### src/rtl/mmio_resume_ctrl.sv
// mmio_resume_ctrl
// Service side of the MMIO break mechanism. A core MMIO write is captured
// into a record. Once the break generator raises irq_mmio, the record is
// offered to the host over a valid/ready handshake. The block then waits for
// host_done, or for a timeout, and pulses turn2run so the break is released.
// It also counts the cycles spent away from IDLE, saturating at the maximum.
//
// Ports:
//   clk, reset               clock and synchronous active-high reset
//   wenable, isMMIO          core write strobe / MMIO target qualifier
//   mmio_addr/wdata/wstrb    core write record
//   irq_mmio                 break asserted by the break generator
//   req_valid, req_ready     host handshake for the captured record
//   req_addr/wdata/wstrb     captured record presented to the host
//   host_done                host finished servicing (one-cycle pulse)
//   turn2run                 one-cycle resume pulse to the break generator
//   timeout_err              sticky flag, set when a resume is forced
//   stall_cycles             saturating count of non-IDLE cycles
//   debug_state              current FSM state encoding
module mmio_resume_ctrl #(
    parameter int ADDR_W  = 32,
    parameter int DATA_W  = 64,
    parameter int TIMEOUT = 1024
) (
    input  logic                  clk,
    input  logic                  reset,
    input  logic                  wenable,
    input  logic                  isMMIO,
    input  logic [ADDR_W-1:0]     mmio_addr,
    input  logic [DATA_W-1:0]     mmio_wdata,
    input  logic [DATA_W/8-1:0]   mmio_wstrb,
    input  logic                  irq_mmio,
    output logic                  req_valid,
    input  logic                  req_ready,
    output logic [ADDR_W-1:0]     req_addr,
    output logic [DATA_W-1:0]     req_wdata,
    output logic [DATA_W/8-1:0]   req_wstrb,
    input  logic                  host_done,
    output logic                  turn2run,
    output logic                  timeout_err,
    output logic [31:0]           stall_cycles,
    output logic [2:0]            debug_state
);

    localparam int CNT_W = (TIMEOUT > 2) ? $clog2(TIMEOUT) : 1;
    // The counter starts at 0 on the first WAIT_DONE cycle and is bumped each
    // cycle without host_done; the cycle whose bump would make it TIMEOUT-1
    // is the last WAIT_DONE cycle.
    localparam logic [CNT_W-1:0] CNT_LAST = CNT_W'(TIMEOUT - 2);

    typedef enum logic [2:0] {
        IDLE      = 3'd0,
        ARMED     = 3'd1,
        OFFER     = 3'd2,
        WAIT_DONE = 3'd3,
        RESUME    = 3'd4,
        DRAIN     = 3'd5
    } state_t;

    state_t               state_reg, state_next;
    logic [CNT_W-1:0]     timeout_cnt_reg;
    logic                 timeout_err_reg;
    logic [31:0]          stall_cycles_reg;
    logic [ADDR_W-1:0]    addr_reg;
    logic [DATA_W-1:0]    wdata_reg;
    logic [DATA_W/8-1:0]  wstrb_reg;

    logic capture;
    logic timeout_hit;

    assign capture     = (state_reg == IDLE) && isMMIO && wenable;
    assign timeout_hit = (state_reg == WAIT_DONE) && !host_done &&
                         (timeout_cnt_reg == CNT_LAST);

    // State register
    always_ff @(posedge clk) begin
        if (reset) begin
            state_reg <= IDLE;
        end else begin
            state_reg <= state_next;
        end
    end

    // Next-state logic
    always_comb begin
        state_next = state_reg;
        case (state_reg)
            IDLE:      if (capture)   state_next = ARMED;
            ARMED:     if (irq_mmio)  state_next = OFFER;
            OFFER:     if (req_ready) state_next = WAIT_DONE;
            WAIT_DONE: begin
                // host_done takes priority over a coincident timeout
                if (host_done || timeout_hit) state_next = RESUME;
            end
            RESUME:    state_next = DRAIN;
            DRAIN:     if (!irq_mmio) state_next = IDLE;
            default:   state_next = IDLE;
        endcase
    end

    // Captured record, loaded only from IDLE
    always_ff @(posedge clk) begin
        if (reset) begin
            addr_reg  <= '0;
            wdata_reg <= '0;
            wstrb_reg <= '0;
        end else if (capture) begin
            addr_reg  <= mmio_addr;
            wdata_reg <= mmio_wdata;
            wstrb_reg <= mmio_wstrb;
        end
    end

    // Timeout counter and sticky error flag
    always_ff @(posedge clk) begin
        if (reset) begin
            timeout_cnt_reg <= '0;
            timeout_err_reg <= 1'b0;
        end else begin
            if (state_reg == OFFER) begin
                timeout_cnt_reg <= '0;
            end else if (state_reg == WAIT_DONE && !host_done) begin
                timeout_cnt_reg <= timeout_cnt_reg + 1'b1;
            end
            if (timeout_hit) begin
                timeout_err_reg <= 1'b1;
            end
        end
    end

    // Saturating stall counter
    always_ff @(posedge clk) begin
        if (reset) begin
            stall_cycles_reg <= '0;
        end else if (state_reg != IDLE && stall_cycles_reg != 32'hFFFF_FFFF) begin
            stall_cycles_reg <= stall_cycles_reg + 32'd1;
        end
    end

    assign req_valid    = (state_reg == OFFER);
    assign turn2run     = (state_reg == RESUME);
    assign req_addr     = addr_reg;
    assign req_wdata    = wdata_reg;
    assign req_wstrb    = wstrb_reg;
    assign timeout_err  = timeout_err_reg;
    assign stall_cycles = stall_cycles_reg;
    assign debug_state  = state_reg;

endmodule
### config.mk
export PLATFORM = asap7
export DESIGN_NAME = mmio_resume_ctrl
export DESIGN_NICKNAME = d
export VERILOG_FILES = /design/src/rtl/mmio_resume_ctrl.sv
export SDC_FILE = /design/constraint.sdc
export NUM_CORES = 1
export LEC_CHECK = 0
export BUFFER_PORTS_ARGS = -buffer_cell BUFx2_ASAP7_75t_R
export CORE_MARGIN = 2.5
export CORE_UTILIZATION = 53
export CORNER = WC
export DETAILED_ROUTE_END_ITERATION = 7
export GPL_ROUTABILITY_DRIVEN = 0
export HOLD_SLACK_MARGIN = 8.0
export PLACE_DENSITY = 0.83
export SKIP_LAST_GASP = 1
export SLEW_MARGIN = 20
export SYNTH_ARGS = -nofsm -noshare
export SYNTH_HDL_FRONTEND = slang
export SYNTH_SLANG_ARGS = --single-unit
### constraint.sdc
# times in ps, capacitances in fF
create_clock -name clk -period 590 [get_ports clk]
set_clock_uncertainty 5 [all_clocks]
set_input_delay 0 -clock clk [delete_from_list [all_inputs] [get_ports clk]]
set_output_delay 0 -clock clk [all_outputs]
set_load 1 [all_outputs]
==> summary.md, run 1 <==
| Metric | Value |
|---|---|
| Fmax | `1930 MHz` |
| Outcome | `finished clean` |
| DIE HEIGHT | `19 microns` |
| Reg2Reg Depth | `5` |
| Worst Hold Depth | `7` |
| Critical path arrival | `606 ps` |
| Clock Root Buffer | `BUFx4` |
| Worst hold path class | `in -> reg` |
| Setup crit start kind | `flip-flop` |
| Largest register FFs | `64` |
| Layout Nets | `1505` |
| Initial Util | `54.15%` |
| Synth Instances | `854` |
| Clk pin slew, worst setup/hold paths | `24 ps` |
| Total GRT Usage | `9.598%` |
| Wl on M2 | `1056 microns` |
| Skew-Pair Late Insertion Delay | `125 ps` |
| Post-DRT Antenna Nets | `0` |
| Cell type with the largest total area after synthesis | `DFFHQNx1` |
| CTS buffer count | `17` |
| Relative slew slack | `25.09%` |
| PnR Total Power | `0.0007013 W` |
| Pins Over Slew Limit | `0` |
| Pin count of the biggest net entering global routing | `83` |
| Min-delay src | `host_done` |
| First DRT Iteration DRCs | `235` |
| Final Setup Violations | `0` |
| Unique masters post-synth | `33` |
| Drt via density | `6.811` |
| CTS Buffer Depth | `2` |
| Postcts setup bufs | `0` |
| Routed M3 length | `1785 microns` |
| I/O pin count | `253` |
| M4 wire length | `515 microns` |
| Post-synth top area share | `42.11%` |
| Num Clock Sinks | `150` |
| Avg Cell Area, Syn | `0.1216 sq um` |
| Hold Path End | `debug_state[0]` |
| RR Endpoint | `stall_cycles[22]` |
| Core box area | `191.8 sq um` |
| Max stage delay on crit path | `115 ps` |
| N_diodes | `0` |
| DP HPWL | `1922 microns` |
| VDD IR max | `2.314 mV` |
| Vias in the first global route | `8287` |
| Hold_buf cts | `219` |
| Vias | `10280` |
| Slowest CP cell | `OA33x2` |
| CP Max Fanout | `20` |
| Final WL | `3617 microns` |
| Synth top area cells | `DFFHQNx1, OA211x2, BUFx2` |
| First-pass GRT wire length | `4456 microns` |
| Share of cells above drive strength 1 | `62.54%` |
| Prevailing post-synth register cell | `DFFHQNx1` |
| CTS resizes | `0` |
| Syn Nets | `965` |
| CTS tree | `done` |
| Post-synthesis sequential area ratio | `42.11%` |
| Layout area overhead | `45.47%` |
| Required time worst endpoint | `678 ps` |
| Post-route DRC | `0` |
| Wire length per cell | `2.397 microns` |
| Worst setup EP type | `flip-flop` |
| Synth Warn # | `1` |
| DR pass1 iterations | `4` |
| Cell area after synthesis | `103.9 sq um` |
| H-tree Lvls | `4` |
| Synth top cells by count | `BUFx2, DFFHQNx1, INVx1, OA211x2, AO21x1` |
| R2R Setup Slk | `72 ps` |
| Max cap viols | `0` |
| GR Overflow Total | `0` |
| Die X | `19 microns` |
| Final hold violation count | `0` |
| CP cell instances | `OR4x2 > OR4x1 > OA33x2 > AND2x2 > AOI221x1` |
| Lkg Pwr | `2056 nW` |
| Die footprint | `361.0 sq um` |
| Min Tclk post-route | `518.1 ps` |
| Final period utilization | `87.82%` |
| Unrepaired setup endpoints after global routing | `no` |
| Port bufs | `252` |
| Pwr Density | `4641 mW/mm^2` |
| Num rows | `51` |
| Most frequent cell after synthesis | `BUFx2` |
| Reg2reg start | `stall_cycles[0]` |
| Worst slew pin tran | `239.7 ps` |
| #FFs+latches synth | `150` |
| Worst setup path category | `reg -> reg` |
| Setup TNS | `0 ps` |
| Async SR Flop Fraction | `0%` |
==> worst max-delay path by stage <==
stage,start,to,slack (ps)
5_1_grt,stall_cycles[0],stall_cycles[9],63
6_report,stall_cycles[0],stall_cycles[22],72
2_1_floorplan,stall_cycles[0],stall_cycles[9],108
3_3_place_gp,stall_cycles[0],stall_cycles[0],84
3_5_place_dp,stall_cycles[0],stall_cycles[0],80
4_1_cts,stall_cycles[0],stall_cycles[22],74
==> cells by family after synthesis <==
kind of cell              synth area share [%]
AOI/OAI and AO/OA                        26.48
xor gates and xnor gates                0.9263
buffers and inverters                    19.06
DFF                                      42.11
and+or+nand+nor                          11.42
==> power breakdown <==
part / switching [W] / total, W / internal, W
registers: 0.00000662 / 0.000271 / 0.000264
logic: 0.0000798 / 0.000180 / 0.0000983
clock network: 0.000105 / 0.000250 / 0.000146
==> area by class of cell <==
class / count / area (sq um)
timing repair buffer: 691 / 50.83
sequential: 150 / 43.74
fill: 673 / 40.72
multi-input combinational: 384 / 40.34
inverter: 150 / 6.634
clock buffer: 21 / 4.797
tap: 102 / 2.974
clock inverter: 11 / 1.808
==> worst max-delay path: cells and delay by family, from the launching register on <==
kind | cells | cell delay (ps)
flops | 1 | 105
simple gates | 3 | 236
compound gates | 2 | 139
==> layout by cell type, fill, tap and decap left out, types with 2 or more instances in the layout <==
master,netlist,layout
AND4x1,5,5
AND3x1,22,22
OR3x1,20,20
INVx3,0,3
NAND2x1,9,9
AND2x2,11,11
BUFx6f,6,3
NOR2x1,9,9
DFFHQNx1,150,150
XOR2x2,4,4
OA21x2,5,5
OR4x2,8,8
INVx2,3,3
CKINVDCx5p33,0,2
OA211x2,113,113
XNOR2x2,2,2
AOI221x1,2,2
BUFx10,0,17
INVx5,0,2
AO21x1,111,111
BUFx2,157,684
AOI21x1,8,8
OR2x4,2,2
OR2x2,5,5
OR5x1,2,2
OR4x1,19,19
OAI21x1,7,7
BUFx24,0,3
INVx6,0,4
BUFx5,0,2
AOI211x1,9,9
INVx1,147,146
NOR3x1,6,6
==> per-stage QoR <==
step	setup WS [ps]	hold slack (ps)	utilization [%]	cells	area [sq um]
5_1_grt	62.61	13.67	78.77	1509	151.1
3_5_place_dp	79.57	51.08	58.92	1048	113.0
2_1_floorplan	108.5	35.38	-	854	103.9
3_3_place_gp	84.31	50.74	58.92	1048	113.0
6_report	71.86	15.49	78.77	1509	151.1
4_1_cts	74.37	-83.03	70.69	1299	135.6
==> layer usage <==
layer  vias up  GRT usage (%)  share of wire [%]
M7           -              0               0.17
M3         929          18.52                 49
M2        5301          18.59                 29
M5           4          4.625                7.0
M6           2              0                  0
M4         197          5.459                 14
M1        3845              -                  -
(Power assumes the default switching activity.)
==> run 2, diff against run 1 <==
Settings changed: BUFFER_PORTS_ARGS -buffer_cell BUFx2_ASAP7_75t_R to -buffer_cell BUFx4_ASAP7_75t_R, PLACE_DENSITY 0.83 to 0.82.
Clock period 590 ps to 515 ps, I/O delays scaled along.
==> run 2 against run 1 <==
Critical path depth did not move; sequential share of layout area decreased by 1.8 points; critical path type unchanged; die area is the same; final area rose by 6.6%; flip-flop and latch count is the same; sequential power grew 14%.
==> summary.md, run 2 (synthesis results as in run 1) <==
| Metric | Value |
|---|---|
| Outcome | `finished clean` |
| Pin count of the biggest net entering global routing | `75 (-9.6%)` |
| Unrepaired setup endpoints after global routing | `no` |
| RR Endpoint | `stall_cycles[9]` |
| Global-route track usage on M4 | `6.133% (+0.67 points)` |
| Final core utilization | `83.95% (+5.2 points)` |
| Worst setup path category | `reg -> reg` |
| Vias | `10820 (+5.3%)` |
| Min-delay src | `mmio_wdata[37]` |
| Postcts setup bufs | `0 (unchanged)` |
| Worst hold path class | `in -> reg` |
| Clock Root Buffer | `BUFx4` |
| CTS buffer count | `17 (unchanged)` |
| Worst slew pin tran | `186.5 ps (-53.22 ps)` |
| VDD IR max | `2.365 mV (+2.2%)` |
| Post-route DRC | `0 (unchanged)` |
| Post-DRT Antenna Nets | `0 (unchanged)` |
| Fmax | `2010 MHz (+4.1%)` |
| Final hold violation count | `0 (unchanged)` |
| Clk pin slew, worst setup/hold paths | `27 ps (+3 ps)` |
| Worst setup EP type | `flip-flop` |
| Wire length per cell | `2.643 microns (+10%)` |
| Port bufs | `252 (unchanged)` |
| Required time worst endpoint | `624 ps (-54 ps)` |
| Core box area | `191.8 sq um (unchanged)` |
| First DRT Iteration DRCs | `263 (+12%)` |
| CP Max Fanout | `20 (unchanged)` |
| I/O pin count | `253 (unchanged)` |
| GR Overflow Total | `0 (unchanged)` |
| Fillers | `632 (-6.1%)` |
| Final WL | `4052 microns (+12%)` |
| Commonest non-fill, non-tap cell in the layout | `BUFx2` |
| Setup crit start kind | `flip-flop` |
| Min Tclk post-route | `497.5 ps (-20.62 ps)` |
| N_diodes | `0 (unchanged)` |
| Hold slack | `12.95 ps (-2.533 ps)` |
| Share of cells above drive strength 1 | `63.17% (+0.63 points)` |
| CTS Buffer Depth | `2 (unchanged)` |
| H-tree Lvls | `4 (unchanged)` |
| First-pass GRT wire length | `4814 microns (+8.0%)` |
| Final Setup Violations | `0 (unchanged)` |
| Initial Util | `54.15% (unchanged)` |
| Drt via density | `7.058 (+3.6%)` |
| Layout Nets | `1529 (+1.6%)` |
| DIE HEIGHT | `19 microns (unchanged)` |
| Hold_buf cts | `224 (+2.3%)` |
| DR pass1 iterations | `4 (unchanged)` |
| Num Clock Sinks | `150 (unchanged)` |
| Final period utilization | `96.61% (+8.8 points)` |
| Grt M2 use | `19.87% (+1.3 points)` |
| Pwr Density | `5252 mW/mm^2 (+13%)` |
| Reg2Reg Depth | `5 (unchanged)` |
| Max cap viols | `0 (unchanged)` |
| Critical path arrival | `607 ps (about the same)` |
| DP HPWL | `2076 microns (+8.0%)` |
| Die footprint | `361.0 sq um (unchanged)` |
| Vias in the first global route | `8626 (+4.1%)` |
| Lkg Pwr | `2409 nW (+17%)` |
| CTS resizes | `0 (unchanged)` |
| Highest-count cells in the layout ignoring fill and taps | `BUFx2, BUFx4, DFFHQNx1` |
| Die X | `19 microns (unchanged)` |
| Skew-Pair Late Insertion Delay | `125 ps (about the same)` |
| Layout area overhead | `55.03%` |
| Hold Path End | `req_wdata[37]` |
| Total GRT Usage | `10.43% (+0.83 points)` |
| Num rows | `51 (unchanged)` |
| M3 Usage GRT | `20.53% (+2.0 points)` |
| Reg2reg start | `stall_cycles[7]` |
| Setup TNS | `0 ps (unchanged)` |
| Relative slew slack | `41.72% (+17 points)` |
| Largest register FFs | `64 (unchanged)` |
| Busiest layer in global routing | `M3` |
| Pins Over Slew Limit | `0 (unchanged)` |
| Worst Hold Depth | `5 (-2)` |
| CTS tree | `done` |
| R2R Setup Slk | `17 ps (-54 ps)` |
==> run 2: cell types whose count changed in the layout (fill, tap and decap cells not counted) <==
cell,before,now
BUFx10,17,16
BUFx6f,3,8
CKINVDCx6p67,1,2
BUFx24,3,4
BUFx5,2,3
INVx6,4,2
BUFx2,684,451
BUFx4,1,253
==> run 2: worst max-delay path by stage <==
| stage | startpoint | to | slack, ps | cells past startpoint |
|---|---|---|---|---|
| finish | stall_cycles[7] | stall_cycles[9] | 17 | 5 |
| global route | stall_cycles[10] | stall_cycles[22] | 11 | 5 |
| CTS | stall_cycles[7] | stall_cycles[22] | 20 | 5 |
| detailed placement | stall_cycles[7] | stall_cycles[0] | 27 | 5 |
| global placement | stall_cycles[7] | stall_cycles[0] | 33 | 5 |
| floorplan | stall_cycles[0] | stall_cycles[9] | 33 | 7 |
==> run 2: routing by layer <==
metal  vias to the layer above  routed length [microns]
M6                           8                        1
M4                         233                      576
M1                        3893                        -
M5                          10                      314
M2                        5578                     1137
M7                           -                       17
M3                        1098                     2005
==> run 2: critical path, stage by stage (launching register included) <==
cell,delay (ps)
DFFHQNx1,91
OR4x2,89
OR4x1,77
OA33x2,113
AO21x1,52
OA211x2,53
==> run 2: power breakdown <==
part	internal, W	switching (W)	leakage [nW]
logic	0.000133	0.0000970	1880
clock network	0.000181	0.000123	129
registers	0.000303	0.00000710	399
total	0.000617	0.000227	2410
==> run 2: stage by stage <==
step / setup slack, ps / power, W / cell area (sq um) / std cells
after global placement: 32.58 / 0.0004840 / 123.0 / 1077
after floorplan: 33.46 / 0.0004414 / 103.9 / 854
after detailed placement: 26.71 / 0.0004849 / 123.0 / 1077
final: 17.48 / 0.0008458 / 161.1 / 1533
after global routing: 10.77 / 0.0008609 / 161.1 / 1533
after CTS: 19.60 / 0.0008061 / 146.5 / 1333
==> run 2: layout make-up <==
type	count	area [sq um]	share of cell area, %
Inverter	150	6.634	4.119
Clock buffer	22	5.234	3.250
Sequential cell	150	43.74	27.16
Timing Repair Buffer	715	60.20	37.38
Tap cell	102	2.974	1.847
Clock inverter	10	1.925	1.195
Multi-Input combinational cell	384	40.34	25.05
==> run 3, diff against run 2 <==
Settings changed: CORE_ASPECT_RATIO set to 1.75.
==> run 3 against run 2 <==
Core utilization grew 0.74 points; clock-buffer cell count up 5; first-iteration DRC count is 41% higher; final area grew 0.17%; sequential share of layout area is essentially flat; total power hardly changed; setup slack worse by 6.2 ps; sequential power about the same; via count fell by 2.1%; critical path type unchanged; critical endpoint is now req_wdata[46].
==> summary.md, run 3 (synthesis results as in run 1) <==
| Metric | Value |
|---|---|
| Outcome | `finished clean` |
| CTS buffer count | `17 (unchanged)` |
| Setup TNS | `0 ps (unchanged)` |
| CTS Buffer Depth | `2 (unchanged)` |
| Pins Over Slew Limit | `0 (unchanged)` |
| Multi-input logic area | `40.34 sq um (unchanged)` |
| Global-route track usage on M4 | `4.739% (-1.4 points)` |
| Internal | `0.0006305 W (+2.3%)` |
| First-pass GRT wire length | `4742 microns (-1.5%)` |
| Post-route DRC | `0 (unchanged)` |
| CTS tree | `done` |
| Required time worst endpoint | `612 ps (-12 ps)` |
| Worst setup path category | `reg -> reg` |
| Busiest layer in global routing | `M3` |
| Pin count of the biggest net entering global routing | `79 (+5.3%)` |
| Num rows | `67 (+31%)` |
| Hold_buf cts | `230 (+2.7%)` |
| Clock Root Buffer | `BUFx4` |
| Highest-count cells in the layout ignoring fill and taps | `BUFx2, BUFx4, DFFHQNx1` |
| CP cell instances | `AND3x1 > BUFx2 > BUFx6f > AO21x1 > OA211x2 > BUFx2` |
| Share of cells above drive strength 1 | `63.22% (about the same)` |
| Wire length per cell | `2.526 microns (-4.4%)` |
| Most used cell, CP | `BUFx2` |
| CP Max Fanout | `59 (+200%)` |
| VDD IR max | `3.586 mV (+52%)` |
| FF/Latch Area | `43.74 sq um (unchanged)` |
| Reg2Reg Depth | `6 (+1)` |
| Largest register FFs | `64 (unchanged)` |
| Min-delay src | `irq_mmio` |
| Port bufs | `252 (unchanged)` |
| Relative slew slack | `38.46% (-3.3 points)` |
| Num Clock Sinks | `150 (unchanged)` |
| Fillers | `647 (+2.4%)` |
| Min Tclk post-route | `503.7 ps (+6.154 ps)` |
| Vias in the first global route | `8810 (+2.1%)` |
| Fmax | `1985 MHz (-1.2%)` |
| Worst slew pin tran | `196.9 ps (+10.44 ps)` |
| Drt via density | `6.763 (-4.2%)` |
| Final period utilization | `97.80% (+1.2 points)` |
| Net Sw Frac | `25.21% (-1.6 points)` |
| Final WL | `3959 microns (-2.3%)` |
| Initial Util | `54.53% (+0.39 points)` |
| Reg2reg start | `debug_state[2]` |
| Bufs and invs on worst path | `3 (+3)` |
| Grt M2 use | `18.46% (-1.4 points)` |
| Stages on worst setup path | `6 (+1)` |
| CP Capture Point | `req_wdata[46]` |
| Die footprint | `366.5 sq um (+1.5%)` |
| Setup crit start kind | `flip-flop` |
| Total GRT Usage | `10.08% (-0.35 points)` |
| Slowest CP cell | `DFFHQNx1` |
| Post-DRT Antenna Nets | `0 (unchanged)` |
| Pwr Density | `5246 mW/mm^2 (-0.12%)` |
| Crit path max-delay family | `buffers and inverters` |
| DR pass1 iterations | `4 (unchanged)` |
| P_sw | `0.0002133 W (-6.0%)` |
| Die X | `15.58 microns (-18%)` |
| RR Endpoint | `req_wdata[46]` |
| Max stage delay on crit path | `121 ps (+8 ps)` |
| Final Setup Violations | `0 (unchanged)` |
| N_diodes | `0 (unchanged)` |
| Max cap viols | `0 (unchanged)` |
| Sequential Power Share | `36.8% (about the same)` |
| H-tree Lvls | `4 (unchanged)` |
| Layout area overhead | `55.30%` |
| Worst hold path class | `in -> reg` |
| I/O pin count | `253 (unchanged)` |
| Unrepaired setup endpoints after global routing | `no` |
| R2R Setup Slk | `11 ps (-6 ps)` |
| DIE HEIGHT | `23.52 microns (+24%)` |
| Worst Setup SP | `debug_state[2]` |
| DP HPWL | `2123 microns (+2.3%)` |
| Worst setup EP type | `flip-flop` |
| CTS resizes | `0 (unchanged)` |
| Critical path arrival | `601 ps (-6 ps)` |
| First DRT Iteration DRCs | `371 (+41%)` |
| Clk pwr share | `36.4% (+0.4 points)` |
| Postcts setup bufs | `0 (unchanged)` |
| Layout Nets | `1531 (+0.13%)` |
| Clk pin slew, worst setup/hold paths | `25 ps (-2 ps)` |
| Vias | `10600 (-2.1%)` |
| Skew-Pair Late Insertion Delay | `127 ps (+2 ps)` |
| Final hold violation count | `0 (unchanged)` |
| Commonest non-fill, non-tap cell in the layout | `BUFx2` |
| Hold slack | `19.67 ps (+6.721 ps)` |
| Lkg Pwr | `2416 nW (+0.31%)` |
| Core box area | `190.5 sq um (-0.71%)` |
| GR Overflow Total | `0 (unchanged)` |
| M3 Usage GRT | `21.21% (+0.68 points)` |
| Logic pwr share | `26.8% (-0.6 points)` |
run 3: cell types whose count changed in the layout (fill, tap and decap cells not counted):
cell / change
BUFx6f: -6
BUFx2: +5
BUFx3: +4
BUFx10: +3
CKINVDCx5p33: -2
CKINVDCx6p67: -2
BUFx12: +1
BUFx12f: +1
BUFx5: -1
INVx3: +1
INVx5: -1
INVx6: -1
run 3: worst min-delay path by stage:
stage | to | slack, ps | cells after the start
after global placement | debug_state[2] | 62 | 2
after global routing | timeout_err | 15 | 7
after detailed placement | req_wdata[62] | 63 | 2
final | debug_state[0] | 20 | 6
after floorplan | timeout_cnt_reg[0] | 35 | 3
after CTS | req_wdata[13] | -71 | 2
run 3: worst register-to-register path: cells and delay by family (launching register included):
kind            cells  stage delay, ps
flops               1             121
compound gates      2             133
simple gates        1              88
buf+inv             3             134
run 3: area by class of cell:
type | instances | share of cell area (%)
clock inverter | 5 | 0.2711
multi-input combinational | 384 | 25.01
tap | 134 | 2.422
sequential | 150 | 27.11
clock buffer | 27 | 3.714
inverter | 150 | 4.112
timing repair buffer | 717 | 37.36
run 3: power by group through the flow:
| stage | Sequential (W) | Combinational (W) | Clock (W) |
|---|---|---|---|
| floorplan | 0.000318 | 0.000123 | 0 |
| global placement | 0.000318 | 0.000163 | 0 |
| detailed placement | 0.000319 | 0.000163 | 0 |
| CTS | 0.000310 | 0.000194 | 0.000307 |
| global route | 0.000312 | 0.000234 | 0.000316 |
| finish | 0.000311 | 0.000227 | 0.000308 |
run 3: routing by layer:
| metal | part of all wire [%] | vias to the layer above | wire length (microns) |
|---|---|---|---|
| M3 | 50 | 930 | 1988 |
| M5 | 7.7 | 2 | 305 |
| M2 | 29 | 5555 | 1147 |
| M1 | - | 3897 | - |
| M4 | 13 | 213 | 518 |
| M6 | 0 | 0 | 0 |
| M7 | 0 | - | 0 |
run 3: per-stage QoR:
stage / setup WS (ps) / area (sq um) / power (W) / util [%] / instances
floorplan: 33.46 / 103.9 / 0.0004414 / - / 854
global placement: 33.35 / 123.3 / 0.0004813 / 64.71 / 1106
detailed placement: 31.74 / 123.3 / 0.0004822 / 64.71 / 1106
CTS: 25.19 / 146.5 / 0.0008099 / 76.89 / 1368
global route: 12.21 / 161.3 / 0.0008617 / 84.69 / 1567
finish: 11.33 / 161.3 / 0.0008463 / 84.69 / 1567
